<file path="config.mk">
export PLATFORM = asap7
export DESIGN_NAME = ubtb_upd_ctrl_flat
export DESIGN_NICKNAME = d
export VERILOG_FILES = /design/src/rtl/ubtb_upd_ctrl_if.sv /design/src/rtl/ubtb_upd_ctrl.sv /design/src/flat_wrapper.sv
export SDC_FILE = /design/constraint.sdc
export NUM_CORES = 1
export LEC_CHECK = 0
export BUFFER_PORTS_ARGS = -buffer_cell BUFx2_ASAP7_75t_R
export CAP_MARGIN = 20
export CORE_MARGIN = 2.5
export CORE_UTILIZATION = 50
export CORNER = BC
export CTS_CLUSTER_SIZE = 8
export DETAILED_ROUTE_END_ITERATION = 16
export PLACE_DENSITY_LB_ADDON = 0.12
export RECOVER_POWER = 100
export SYNTH_ARGS = -nofsm -noshare
export SYNTH_HDL_FRONTEND = slang
export SYNTH_SLANG_ARGS = --single-unit
export TNS_END_PERCENT = 100
</file>
<file path="constraint.sdc">
# times in ps, capacitances in fF
create_clock -name i_clk -period 920 [get_ports i_clk]
set_clock_uncertainty 5 [all_clocks]
set_input_delay 276 -clock i_clk [delete_from_list [all_inputs] [get_ports i_clk]]
set_output_delay 276 -clock i_clk [all_outputs]
set_load 0.5 [all_outputs]
</file>
<file path="src/rtl/ubtb_upd_ctrl_if.sv">
// Port bundle for the uBTB update scheduler: two resolve requesters, fetch lookup,
// flush, and the uBTB write port with the queue occupancy.
interface ubtb_upd_ctrl_if #(
  parameter int unsigned MXLEN = 32,
  parameter int unsigned DEPTH = 4
);
  localparam int unsigned CW = $clog2(DEPTH + 1);

  logic             i_req0_valid;
  logic [MXLEN-1:0] i_req0_src;
  logic [MXLEN-1:0] i_req0_dst;
  logic             o_req0_ready;
  logic             i_req1_valid;
  logic [MXLEN-1:0] i_req1_src;
  logic [MXLEN-1:0] i_req1_dst;
  logic             o_req1_ready;
  logic             i_fetch_valid;
  logic [MXLEN-1:0] i_fetch_pc;
  logic             i_flush;
  logic             o_ubtb_update;
  logic [MXLEN-1:0] o_pc_jumpsrc;
  logic [MXLEN-1:0] o_pc_jumpdst;
  logic [CW-1:0]    o_count;

  modport slave (
    input  i_req0_valid, i_req0_src, i_req0_dst,
    input  i_req1_valid, i_req1_src, i_req1_dst,
    input  i_fetch_valid, i_fetch_pc, i_flush,
    output o_req0_ready, o_req1_ready,
    output o_ubtb_update, o_pc_jumpsrc, o_pc_jumpdst, o_count
  );

  modport master (
    output i_req0_valid, i_req0_src, i_req0_dst,
    output i_req1_valid, i_req1_src, i_req1_dst,
    output i_fetch_valid, i_fetch_pc, i_flush,
    input  o_req0_ready, o_req1_ready,
    input  o_ubtb_update, o_pc_jumpsrc, o_pc_jumpdst, o_count
  );
endinterface

</file>
<file path="src/rtl/ubtb_upd_ctrl.sv">
// uBTB update scheduler: round-robin merge of two resolve ports into an in-order
// queue, drained one write per cycle with a bounded hold on fetch-index collisions.
module ubtb_upd_ctrl #(
  parameter int unsigned MXLEN     = 32,
  parameter int unsigned DEPTH     = 4,
  parameter int unsigned IDX_LEN   = 4,
  parameter int unsigned IDX_LSB   = 2,
  parameter int unsigned MAX_STALL = 3
) (
  input  logic             i_clk,
  input  logic             i_rstn,
  ubtb_upd_ctrl_if.slave   bus
);

  localparam int unsigned CW = $clog2(DEPTH + 1);
  localparam int unsigned PW = $clog2(DEPTH);
  localparam int unsigned SW = $clog2(MAX_STALL + 1);
  localparam logic [MXLEN-1:0] IDX_MASK =
    MXLEN'(((64'd1 << IDX_LEN) - 64'd1) << IDX_LSB);

  typedef struct packed {
    logic [MXLEN-1:0] src;
    logic [MXLEN-1:0] dst;
  } entry_t;

  entry_t           mem_q [DEPTH];
  logic [PW-1:0]    rd_ptr_q, rd_ptr_d;
  logic [PW-1:0]    wr_ptr_q, wr_ptr_d;
  logic [CW-1:0]    count_q, count_d;
  logic [SW-1:0]    stall_q, stall_d;
  logic             rr_q, rr_d;

  logic [CW-1:0]    free_c;
  logic             ready0_c, ready1_c, push0_c, push1_c;
  logic             empty_c, blocked_c, issue_c;
  entry_t           head_c;
  logic [MXLEN-1:0] fetch_nxt_c;

  // Acceptance from registered occupancy only; a same-cycle pop frees nothing.
  always_comb begin
    free_c   = CW'(DEPTH) - count_q;
    ready0_c = 1'b0;
    ready1_c = 1'b0;
    rr_d     = rr_q;
    if (i_rstn && !bus.i_flush) begin
      if (free_c >= CW'(2)) begin
        ready0_c = bus.i_req0_valid;
        ready1_c = bus.i_req1_valid;
      end else if (free_c == CW'(1)) begin
        if (bus.i_req0_valid && bus.i_req1_valid) begin
          ready0_c = ~rr_q;
          ready1_c = rr_q;
          rr_d     = ~rr_q;
        end else begin
          ready0_c = bus.i_req0_valid;
          ready1_c = bus.i_req1_valid;
        end
      end
    end
  end

  // Head hazard against the fetch line and its sequential successor.
  always_comb begin
    head_c      = mem_q[rd_ptr_q];
    empty_c     = (count_q == '0);
    fetch_nxt_c = bus.i_fetch_pc + MXLEN'(4);
    blocked_c   = bus.i_fetch_valid &&
                  ((((head_c.src ^ bus.i_fetch_pc) & IDX_MASK) == '0) ||
                   (((head_c.src ^ fetch_nxt_c)    & IDX_MASK) == '0));
    issue_c     = !empty_c && !bus.i_flush &&
                  (!blocked_c || (stall_q == SW'(MAX_STALL)));
    push0_c     = bus.i_req0_valid && ready0_c;
    push1_c     = bus.i_req1_valid && ready1_c;
  end

  always_comb begin
    rd_ptr_d = rd_ptr_q + PW'(issue_c);
    wr_ptr_d = wr_ptr_q + PW'(push0_c) + PW'(push1_c);
    count_d  = count_q + CW'(push0_c) + CW'(push1_c) - CW'(issue_c);
    stall_d  = stall_q;
    if (empty_c || issue_c) begin
      stall_d = '0;
    end else if (blocked_c && (stall_q != SW'(MAX_STALL))) begin
      stall_d = stall_q + SW'(1);
    end
    if (bus.i_flush) begin
      rd_ptr_d = '0;
      wr_ptr_d = '0;
      count_d  = '0;
      stall_d  = '0;
    end
  end

  always_ff @(posedge i_clk or negedge i_rstn) begin
    if (!i_rstn) begin
      rd_ptr_q <= '0;
      wr_ptr_q <= '0;
      count_q  <= '0;
      stall_q  <= '0;
      rr_q     <= 1'b0;
    end else begin
      rd_ptr_q <= rd_ptr_d;
      wr_ptr_q <= wr_ptr_d;
      count_q  <= count_d;
      stall_q  <= stall_d;
      rr_q     <= rr_d;
    end
  end

  // Payload storage; req0 lands ahead of req1 when both are taken.
  always_ff @(posedge i_clk) begin
    if (push0_c) begin
      mem_q[wr_ptr_q] <= '{src: bus.i_req0_src, dst: bus.i_req0_dst};
    end
    if (push1_c) begin
      mem_q[wr_ptr_q + PW'(push0_c)] <= '{src: bus.i_req1_src, dst: bus.i_req1_dst};
    end
  end

  assign bus.o_req0_ready  = ready0_c;
  assign bus.o_req1_ready  = ready1_c;
  assign bus.o_ubtb_update = issue_c;
  assign bus.o_pc_jumpsrc  = issue_c ? head_c.src : '0;
  assign bus.o_pc_jumpdst  = issue_c ? head_c.dst : '0;
  assign bus.o_count       = count_q;

endmodule
</file>
<file path="src/flat_wrapper.sv">
// flat-port wrapper written by rule: the top's interface ports become plain ports
module ubtb_upd_ctrl_flat 
#(
  parameter int unsigned MXLEN     = 32,
  parameter int unsigned DEPTH     = 4,
  parameter int unsigned IDX_LEN   = 4,
  parameter int unsigned IDX_LSB   = 2,
  parameter int unsigned MAX_STALL = 3
)
  (i_clk, i_rstn, bus_i_req0_valid, bus_i_req0_src, bus_i_req0_dst, bus_i_req1_valid, bus_i_req1_src, bus_i_req1_dst, bus_i_fetch_valid, bus_i_fetch_pc, bus_i_flush, bus_o_req0_ready, bus_o_req1_ready, bus_o_ubtb_update, bus_o_pc_jumpsrc, bus_o_pc_jumpdst, bus_o_count);
  ubtb_upd_ctrl_if #(.MXLEN(MXLEN), .DEPTH(DEPTH)) bus_i ();
  input  logic i_clk;
  input  logic i_rstn;
  input wire logic [$bits(bus_i.i_req0_valid)-1:0] bus_i_req0_valid;
  input wire logic [$bits(bus_i.i_req0_src)-1:0] bus_i_req0_src;
  input wire logic [$bits(bus_i.i_req0_dst)-1:0] bus_i_req0_dst;
  input wire logic [$bits(bus_i.i_req1_valid)-1:0] bus_i_req1_valid;
  input wire logic [$bits(bus_i.i_req1_src)-1:0] bus_i_req1_src;
  input wire logic [$bits(bus_i.i_req1_dst)-1:0] bus_i_req1_dst;
  input wire logic [$bits(bus_i.i_fetch_valid)-1:0] bus_i_fetch_valid;
  input wire logic [$bits(bus_i.i_fetch_pc)-1:0] bus_i_fetch_pc;
  input wire logic [$bits(bus_i.i_flush)-1:0] bus_i_flush;
  output wire logic [$bits(bus_i.o_req0_ready)-1:0] bus_o_req0_ready;
  output wire logic [$bits(bus_i.o_req1_ready)-1:0] bus_o_req1_ready;
  output wire logic [$bits(bus_i.o_ubtb_update)-1:0] bus_o_ubtb_update;
  output wire logic [$bits(bus_i.o_pc_jumpsrc)-1:0] bus_o_pc_jumpsrc;
  output wire logic [$bits(bus_i.o_pc_jumpdst)-1:0] bus_o_pc_jumpdst;
  output wire logic [$bits(bus_i.o_count)-1:0] bus_o_count;
  assign bus_i.i_req0_valid = bus_i_req0_valid;
  assign bus_i.i_req0_src = bus_i_req0_src;
  assign bus_i.i_req0_dst = bus_i_req0_dst;
  assign bus_i.i_req1_valid = bus_i_req1_valid;
  assign bus_i.i_req1_src = bus_i_req1_src;
  assign bus_i.i_req1_dst = bus_i_req1_dst;
  assign bus_i.i_fetch_valid = bus_i_fetch_valid;
  assign bus_i.i_fetch_pc = bus_i_fetch_pc;
  assign bus_i.i_flush = bus_i_flush;
  assign bus_o_req0_ready = bus_i.o_req0_ready;
  assign bus_o_req1_ready = bus_i.o_req1_ready;
  assign bus_o_ubtb_update = bus_i.o_ubtb_update;
  assign bus_o_pc_jumpsrc = bus_i.o_pc_jumpsrc;
  assign bus_o_pc_jumpdst = bus_i.o_pc_jumpdst;
  assign bus_o_count = bus_i.o_count;
  ubtb_upd_ctrl #(.MXLEN(MXLEN), .DEPTH(DEPTH), .IDX_LEN(IDX_LEN), .IDX_LSB(IDX_LSB), .MAX_STALL(MAX_STALL)) u_core (.i_clk(i_clk), .i_rstn(i_rstn), .bus(bus_i));
endmodule
</file>
==> results of run 1 <==
## registers in the layout, indices dropped and copies added (netlist names)
name                count
u_core.rr_q             1
u_core.stall_q          2
u_core.wr_ptr_q         2
u_core.rd_ptr_q         2
u_core.bus.o_count      3
u_core.mem_q          256
## worst paths after layout
check | startpoint | cells past startpoint | to | slack, ps
worst min-delay path | u_core.mem_q[1][44] | 1 | u_core.mem_q[1][44] | 31
worst min register to register | u_core.mem_q[1][44] | 1 | u_core.mem_q[1][44] | 31
worst max-delay path | bus_i_fetch_pc[2] | 8 | bus_o_pc_jumpsrc[22] | 86
worst max register to register | u_core.bus.o_count[1] | 9 | u_core.mem_q[3][20] | 332
max in group asynchronous | i_rstn | 1 | u_core.rd_ptr_q[1] | 692
min in group asynchronous | i_rstn | 1 | u_core.bus.o_count[0] | 203
## cells in the mapped netlist
master / instances
AND3x1: 8
OAI21x1: 4
AND5x1: 1
AND4x1: 4
BUFx3: 20
AOI21x1: 131
OA22x2: 1
OR3x1: 7
XOR2x2: 2
INVx2: 1
OA31x2: 1
NOR2x1: 69
OA211x2: 259
BUFx12f: 3
INVx1: 275
AO221x1: 64
NAND2x1: 261
AO21x1: 66
DFFASRHQNx1: 10
XNOR2x2: 7
NOR3x1: 4
OA21x2: 64
TIEHIx1: 1
FAx1: 4
AO22x1: 1
AND2x2: 11
BUFx6f: 2
OR2x2: 7
AO32x1: 64
AOI211x1: 1
DFFHQNx1: 256
OR5x1: 4
BUFx2: 129
## worst reg2reg max path: stages (launching register included)
cell and delay [ps]:
DFFASRHQNx1 56, NOR2x1 20, AND4x1 17, OR5x1 44, OR3x1 40, FAx1 24
BUFx2 77, INVx1 144, BUFx2 92, AOI21x1 52
## metrics by stage
stage	utilization, %	power, W	setup WS, ps
floorplan	-	0.00161	205
detailed placement	53.7	0.00175	119
finish	55.4	0.00210	86.2
CTS	55.5	0.00211	118
global route	55.4	0.00217	78.4
global placement	53.6	0.00174	121
## where the power goes
group          internal, W  switching [W]
sequential        0.000771       0.000155
combinational     0.000468       0.000341
clock             0.000207       0.000158
total              0.00145       0.000654
## layer usage
layer / vias to the layer above / GRT usage [%]
M7: - / 0
M6: 0 / 0
M5: 4 / 4.28
M4: 236 / 3.63
M3: 1072 / 18.6
M2: 8998 / 21.3
M1: 6246 / -
## placed cells by master (no fill, tap or decap)
cell type / instances
INVx2: 1
XNOR2x2: 7
AND3x1: 8
AND2x2: 11
OR5x1: 4
OA21x2: 64
OR2x4: 1
OA211x2: 259
OAI21x1: 4
XOR2x2: 2
NOR3x1: 4
NOR2x1: 69
AO22x1: 1
AOI211x1: 1
OR2x2: 6
BUFx3: 6
AOI21x1: 131
BUFx12: 1
BUFx8: 36
BUFx4: 5
TIEHIx1: 10
AO21x1: 66
OR3x1: 7
OA31x2: 1
NAND2x1: 261
AO221x1: 64
BUFx2: 226
AND4x1: 4
AND5x1: 1
DFFHQNx1: 256
BUFx6f: 3
FAx1: 4
DFFASRHQNx1: 10
INVx1: 275
OA22x2: 1
AO32x1: 64
## layout make-up
cell class | count | area share, %
Multi-Input combinational cell | 1045 | 48.2
Sequential cell | 266 | 33.9
Timing Repair Buffer | 227 | 7.29
Inverter | 276 | 5.23
Clock buffer | 50 | 3.30
Tap cell | 150 | 1.89
Tie cell | 10 | 0.189
## cell families after synthesis
kind of cell	share of synthesized area, %
compound gates	35.4
buf+inv	11.4
simple gates	15.6
flops	36.6
xor+xnor	0.674
fa+ha+maj	0.381
other cells	0.0204
==> impl_results.md, run 1 <==
* Status: complete, but fails checks
* Failing checks: max-capacitance violations, max-slew violations
* Gr usage total at 9.76%
* I/O Pins at 236
* Mapped cell area at 214 µm²
* Synth top area cells: DFFHQNx1 (35%), OA211x2 (14%), NAND2x1 (11%)
* Horiz. Die Dim at 25.7 µm
* Crit path buf inv count at 4
* Grt ovf at 0
* Layout Cell Area excl Fill at 231 µm²
* Distinct cell type count after synthesis at 33
* GP Congestion at 0.533
* Startpoint types: primary input
* Slew Viols, Final at 96
* Worst path required time at 639 ps
* Worst path slowest cell: BUFx2
* Critical-path cell list: BUFx2 -> INVx1 -> XNOR2x2 -> OR5x1 -> OA211x2 -> BUFx2 -> OA21x2 -> BUFx2
* Max-Cap Viols at 1
* Detail Route M4 WL at 670 µm
* Rel. slew slack at -27.3%
* Crit-path max FO at 28
* Post-Route Setup TNS at 0 ps
* Fillcell total at 2366
* Final Setup Violations at 0
* Antenna viol nets, final at 0
* Clock Root Buffer: BUFx4
* Area grow syn2layout at 7.96%
* Tcrit/Tclk final at 90.6%
* Ant. Diodes at 0
* Min-delay worst type: register to register
* RSZ-0062 raised after global routing: false
* Routed length on M2 at 2.04 mm
* DP Area at 224 µm²
* Peak per-stage delay on the critical path at 59 ps
* Row count at 75
* Dominant cell type by area after synthesis: DFFHQNx1
* Syn. warnings at 1
* Post-synthesis register bit count at 266
* Max Clock Freq at 1.20 GHz
* Wire length of the first global-routing pass at 8.31 mm
* PortBufs at 207
* Clock latency on the worst-skew pair at 73 ps
* Worst Tran Pin Value at 407 ps
* Pleak at 141 nW
* M3 Routed Length at 2.52 mm
* Pwr Density at 9090 mW/mm²
* Synth Area per Inst at 0.123 µm²
* # DRC at 0
* Die boundary height at 25.7 µm
* Overall routed net length at 5.59 mm
* Post-layout minimum cycle time at 834 ps
* CTS max path bufs at 3
* Most common cell on crit path: BUFx2
* Crit path kind: primary input to output port
* Post-Synthesis Cells at 1742
* Wirelength per Cell at 2.76 µm
* Initial Utilization at 51.3%
* TritonCTS clock tree: done
* Drt first pass iters at 4
* Post-synth top area share at 34.9%
* DP HPWL at 3.34 mm
* Clock-pin transition on the worst setup and hold timing paths at 11 ps
* CTS Sinks at 266
* Post-Layout Cell Count at 2024
* CTS Buf Count at 39
* Fin. Hold Viols at 0
* Cell family with most CP delay: buffers and inverters
* Hold buffer count at CTS at 0
* Area of the multi-input gates at 111 µm²
* Post-CTS sizing at 0
* Total number of vias at 16556
* Worst EP arrival at 553 ps
* Max IR drop VDD at 2.40 mV
* Reg area at 78.4 µm²
* Core Box Area at 418 µm²
* Worst hold slack at 31.1 ps
* Layout cell share with drive strength beyond 1 at 33.6%
* Vias per cell at 8.18
* Layout Nets at 2035
* Crit end category: output port
* Placed cell count at 1974
* Post-CTS Setup Inserts at 0
* CTS HTree Levels at 2
* Largest net degree at the start of global routing at 127
* DIE AREA at 660 µm²
* DRT iter0 DRCs at 532
* Vias in the first global route at 15011
* Sequential area share after synthesis at 36.6%
No activity file was read; power rests on OpenSTA's default activity.
==> run 2, diff against run 1 <==
==> constraint.sdc (replaced) <==
# times in ps, capacitances in fF
create_clock -name i_clk -period 860 [get_ports i_clk]
set_clock_uncertainty 5 [all_clocks]
set_input_delay 43 -clock i_clk [delete_from_list [all_inputs] [get_ports i_clk]]
set_output_delay 43 -clock i_clk [all_outputs]
set_load 0.5 [all_outputs]
==> impl_results.md, run 2 (synthesis results as in run 1) <==
* RSZ-0062 raised after global routing: false
* Crit-path max FO at 67 (+140%)
* Startpoint types: register
* Gr usage total at 10.2% (+0.44 points)
* TritonCTS clock tree: done
* Most frequent cells in the layout: BUFx2 (488), INVx1 (276), NAND2x1 (261), OA211x2 (259), DFFHQNx1 (256)
* Worst path required time at 812 ps (+173 ps)
* Horiz. Die Dim at 25.7 µm (unchanged)
* Vias in the first global route at 16125 (+7.4%)
* Area grow syn2layout at 17.1%
* Biggest register: u_core.mem_q
* Clock Root Buffer: BUFx4
* DP Area at 224 µm² (about the same)
* Row count at 75 (unchanged)
* Tcrit/Tclk final at 75.6%
* Ant. Diodes at 0 (unchanged)
* Status: complete, but fails checks
* Clock-pin transition on the worst setup and hold timing paths at 11 ps (about the same)
* Post-Route Setup TNS at 0 ps (unchanged)
* Hold path depth at 5 (+4)
* Overall routed net length at 5.85 mm (+4.8%)
* Initial Utilization at 51.3% (unchanged)
* PortBufs at 207 (unchanged)
* CTS HTree Levels at 2 (unchanged)
* Min-delay worst type: primary input to register
* I/O Pins at 236 (unchanged)
* Clock latency on the worst-skew pair at 73 ps (about the same)
* Pwr Density at 9340 mW/mm² (+2.8%)
* Layout cell share with drive strength beyond 1 at 41.7% (+8.1 points)
* Total number of vias at 17830 (+7.7%)
* Failing checks: max-capacitance violations, max-slew violations
* CTS Sinks at 266 (unchanged)
* Most common cell after layout, fill and taps aside: BUFx2
* Max reg flops at 256 (unchanged)
* Post-CTS sizing at 0 (unchanged)
* Drt first pass iters at 5 (+1)
* Antenna viol nets, final at 0 (unchanged)
* Final Setup Violations at 0 (unchanged)
* Pre-CTS setup slack at 375 ps (+256 ps)
* Reg2reg path depth at 11 (+2)
* Worst Tran Pin Value at 434 ps (+26.8 ps)
* DRT iter0 DRCs at 618 (+16%)
* Grt ovf at 0 (unchanged)
* Wire length of the first global-routing pass at 8.78 mm (+5.6%)
* DIE AREA at 660 µm² (unchanged)
* CTS max path bufs at 3 (unchanged)
* Fin. Hold Viols at 0 (unchanged)
* Wirelength per Cell at 2.56 µm (-7.3%)
* Max IR drop VDD at 2.56 mV (+6.9%)
* DP HPWL at 3.36 mm (+0.67%)
* Power Total at 0.00234 W (+11%)
* # DRC at 0 (unchanged)
* Vias per cell at 7.80 (-4.7%)
* Max-Cap Viols at 2 (+1)
* Rel. slew slack at -35.7% (-8.4 points)
* Worst EP arrival at 602 ps (+49 ps)
* Crit end category: output port
* GP Congestion at 0.539 (+1.2%)
* Setup ws final at 210 ps (+124 ps)
* Core Box Area at 418 µm² (unchanged)
* Slew Viols, Final at 95 (-1.0%)
* Crit path kind: register to output port
* Largest net degree at the start of global routing at 125 (-1.6%)
* Post-layout minimum cycle time at 650 ps
* Layout Cell Area excl Fill at 251 µm² (+8.4%)
* Max Clock Freq at 1.54 GHz
* CTS Buf Count at 39 (unchanged)
* Die boundary height at 25.7 µm (unchanged)
* Layout Nets at 2300 (+13%)
* Pleak at 154 nW (+9.2%)
==> run 2: worst max-delay path, cell delays in order, from the launching register on <==
cell and delay [ps]:
DFFASRHQNx1 65, BUFx2 38, BUFx2 37, BUFx2 44
OA211x2 46, OR2x2 23, XNOR2x2 21, OR5x1 33
OA211x2 35, BUFx2 78, OA21x2 41, BUFx2 15
==> run 2: worst paths after layout <==
path,start,endpoint,slack (ps)
min reg2reg,u_core.mem_q[3][0],u_core.mem_q[3][0],31
max,u_core.rd_ptr_q[0],bus_o_pc_jumpdst[22],210
min in group asynchronous,i_rstn,u_core.stall_q[1],12
max in group asynchronous,i_rstn,u_core.bus.o_count[0],824
min,bus_i_fetch_valid,u_core.stall_q[0],6
max reg2reg,u_core.rd_ptr_q[0],u_core.rd_ptr_q[0],321
==> run 2: area by class of cell <==
class,count,area [µm²]
clock buffer,48,7.68
multi-input combinational,1045,111
timing repair buffer,492,36.4
tie,10,0.437
fill,2320,167
sequential,266,78.4
tap,150,4.37
inverter,276,12.1
==> run 2: metrics by stage <==
stage,hold WS [ps],cells,util (%)
floorplan,21.1,1751,-
global placement,30.5,1972,53.5
detailed placement,30.9,1974,53.6
CTS,0.688,2285,60.0
global route,0.613,2287,60.0
finish,6.15,2287,60.0
==> run 2: routing by layer <==
| layer | wire [µm] | up-vias | GRT usage (%) |
|---|---|---|---|
| M2 | 2100 | 9596 | 22.8 |
| M3 | 2760 | 1230 | 20.5 |
| M6 | 0 | 0 | 0 |
| M5 | 268 | 2 | 3.09 |
| M7 | 0 | - | 0 |
| M1 | - | 6774 | - |
| M4 | 718 | 228 | 3.24 |
==> run 2: repair_timing <==
action | CTS | global route
hold endpoints to repair | 271 | 1
setup buffers | 0 | 0
hold buffers | 263 | 1
==> run 2: report_power, final <==
part	internal (W)	switching [W]
clock network	0.000226	0.000170
registers	0.000825	0.000160
logic	0.000565	0.000395
total	0.00162	0.000725
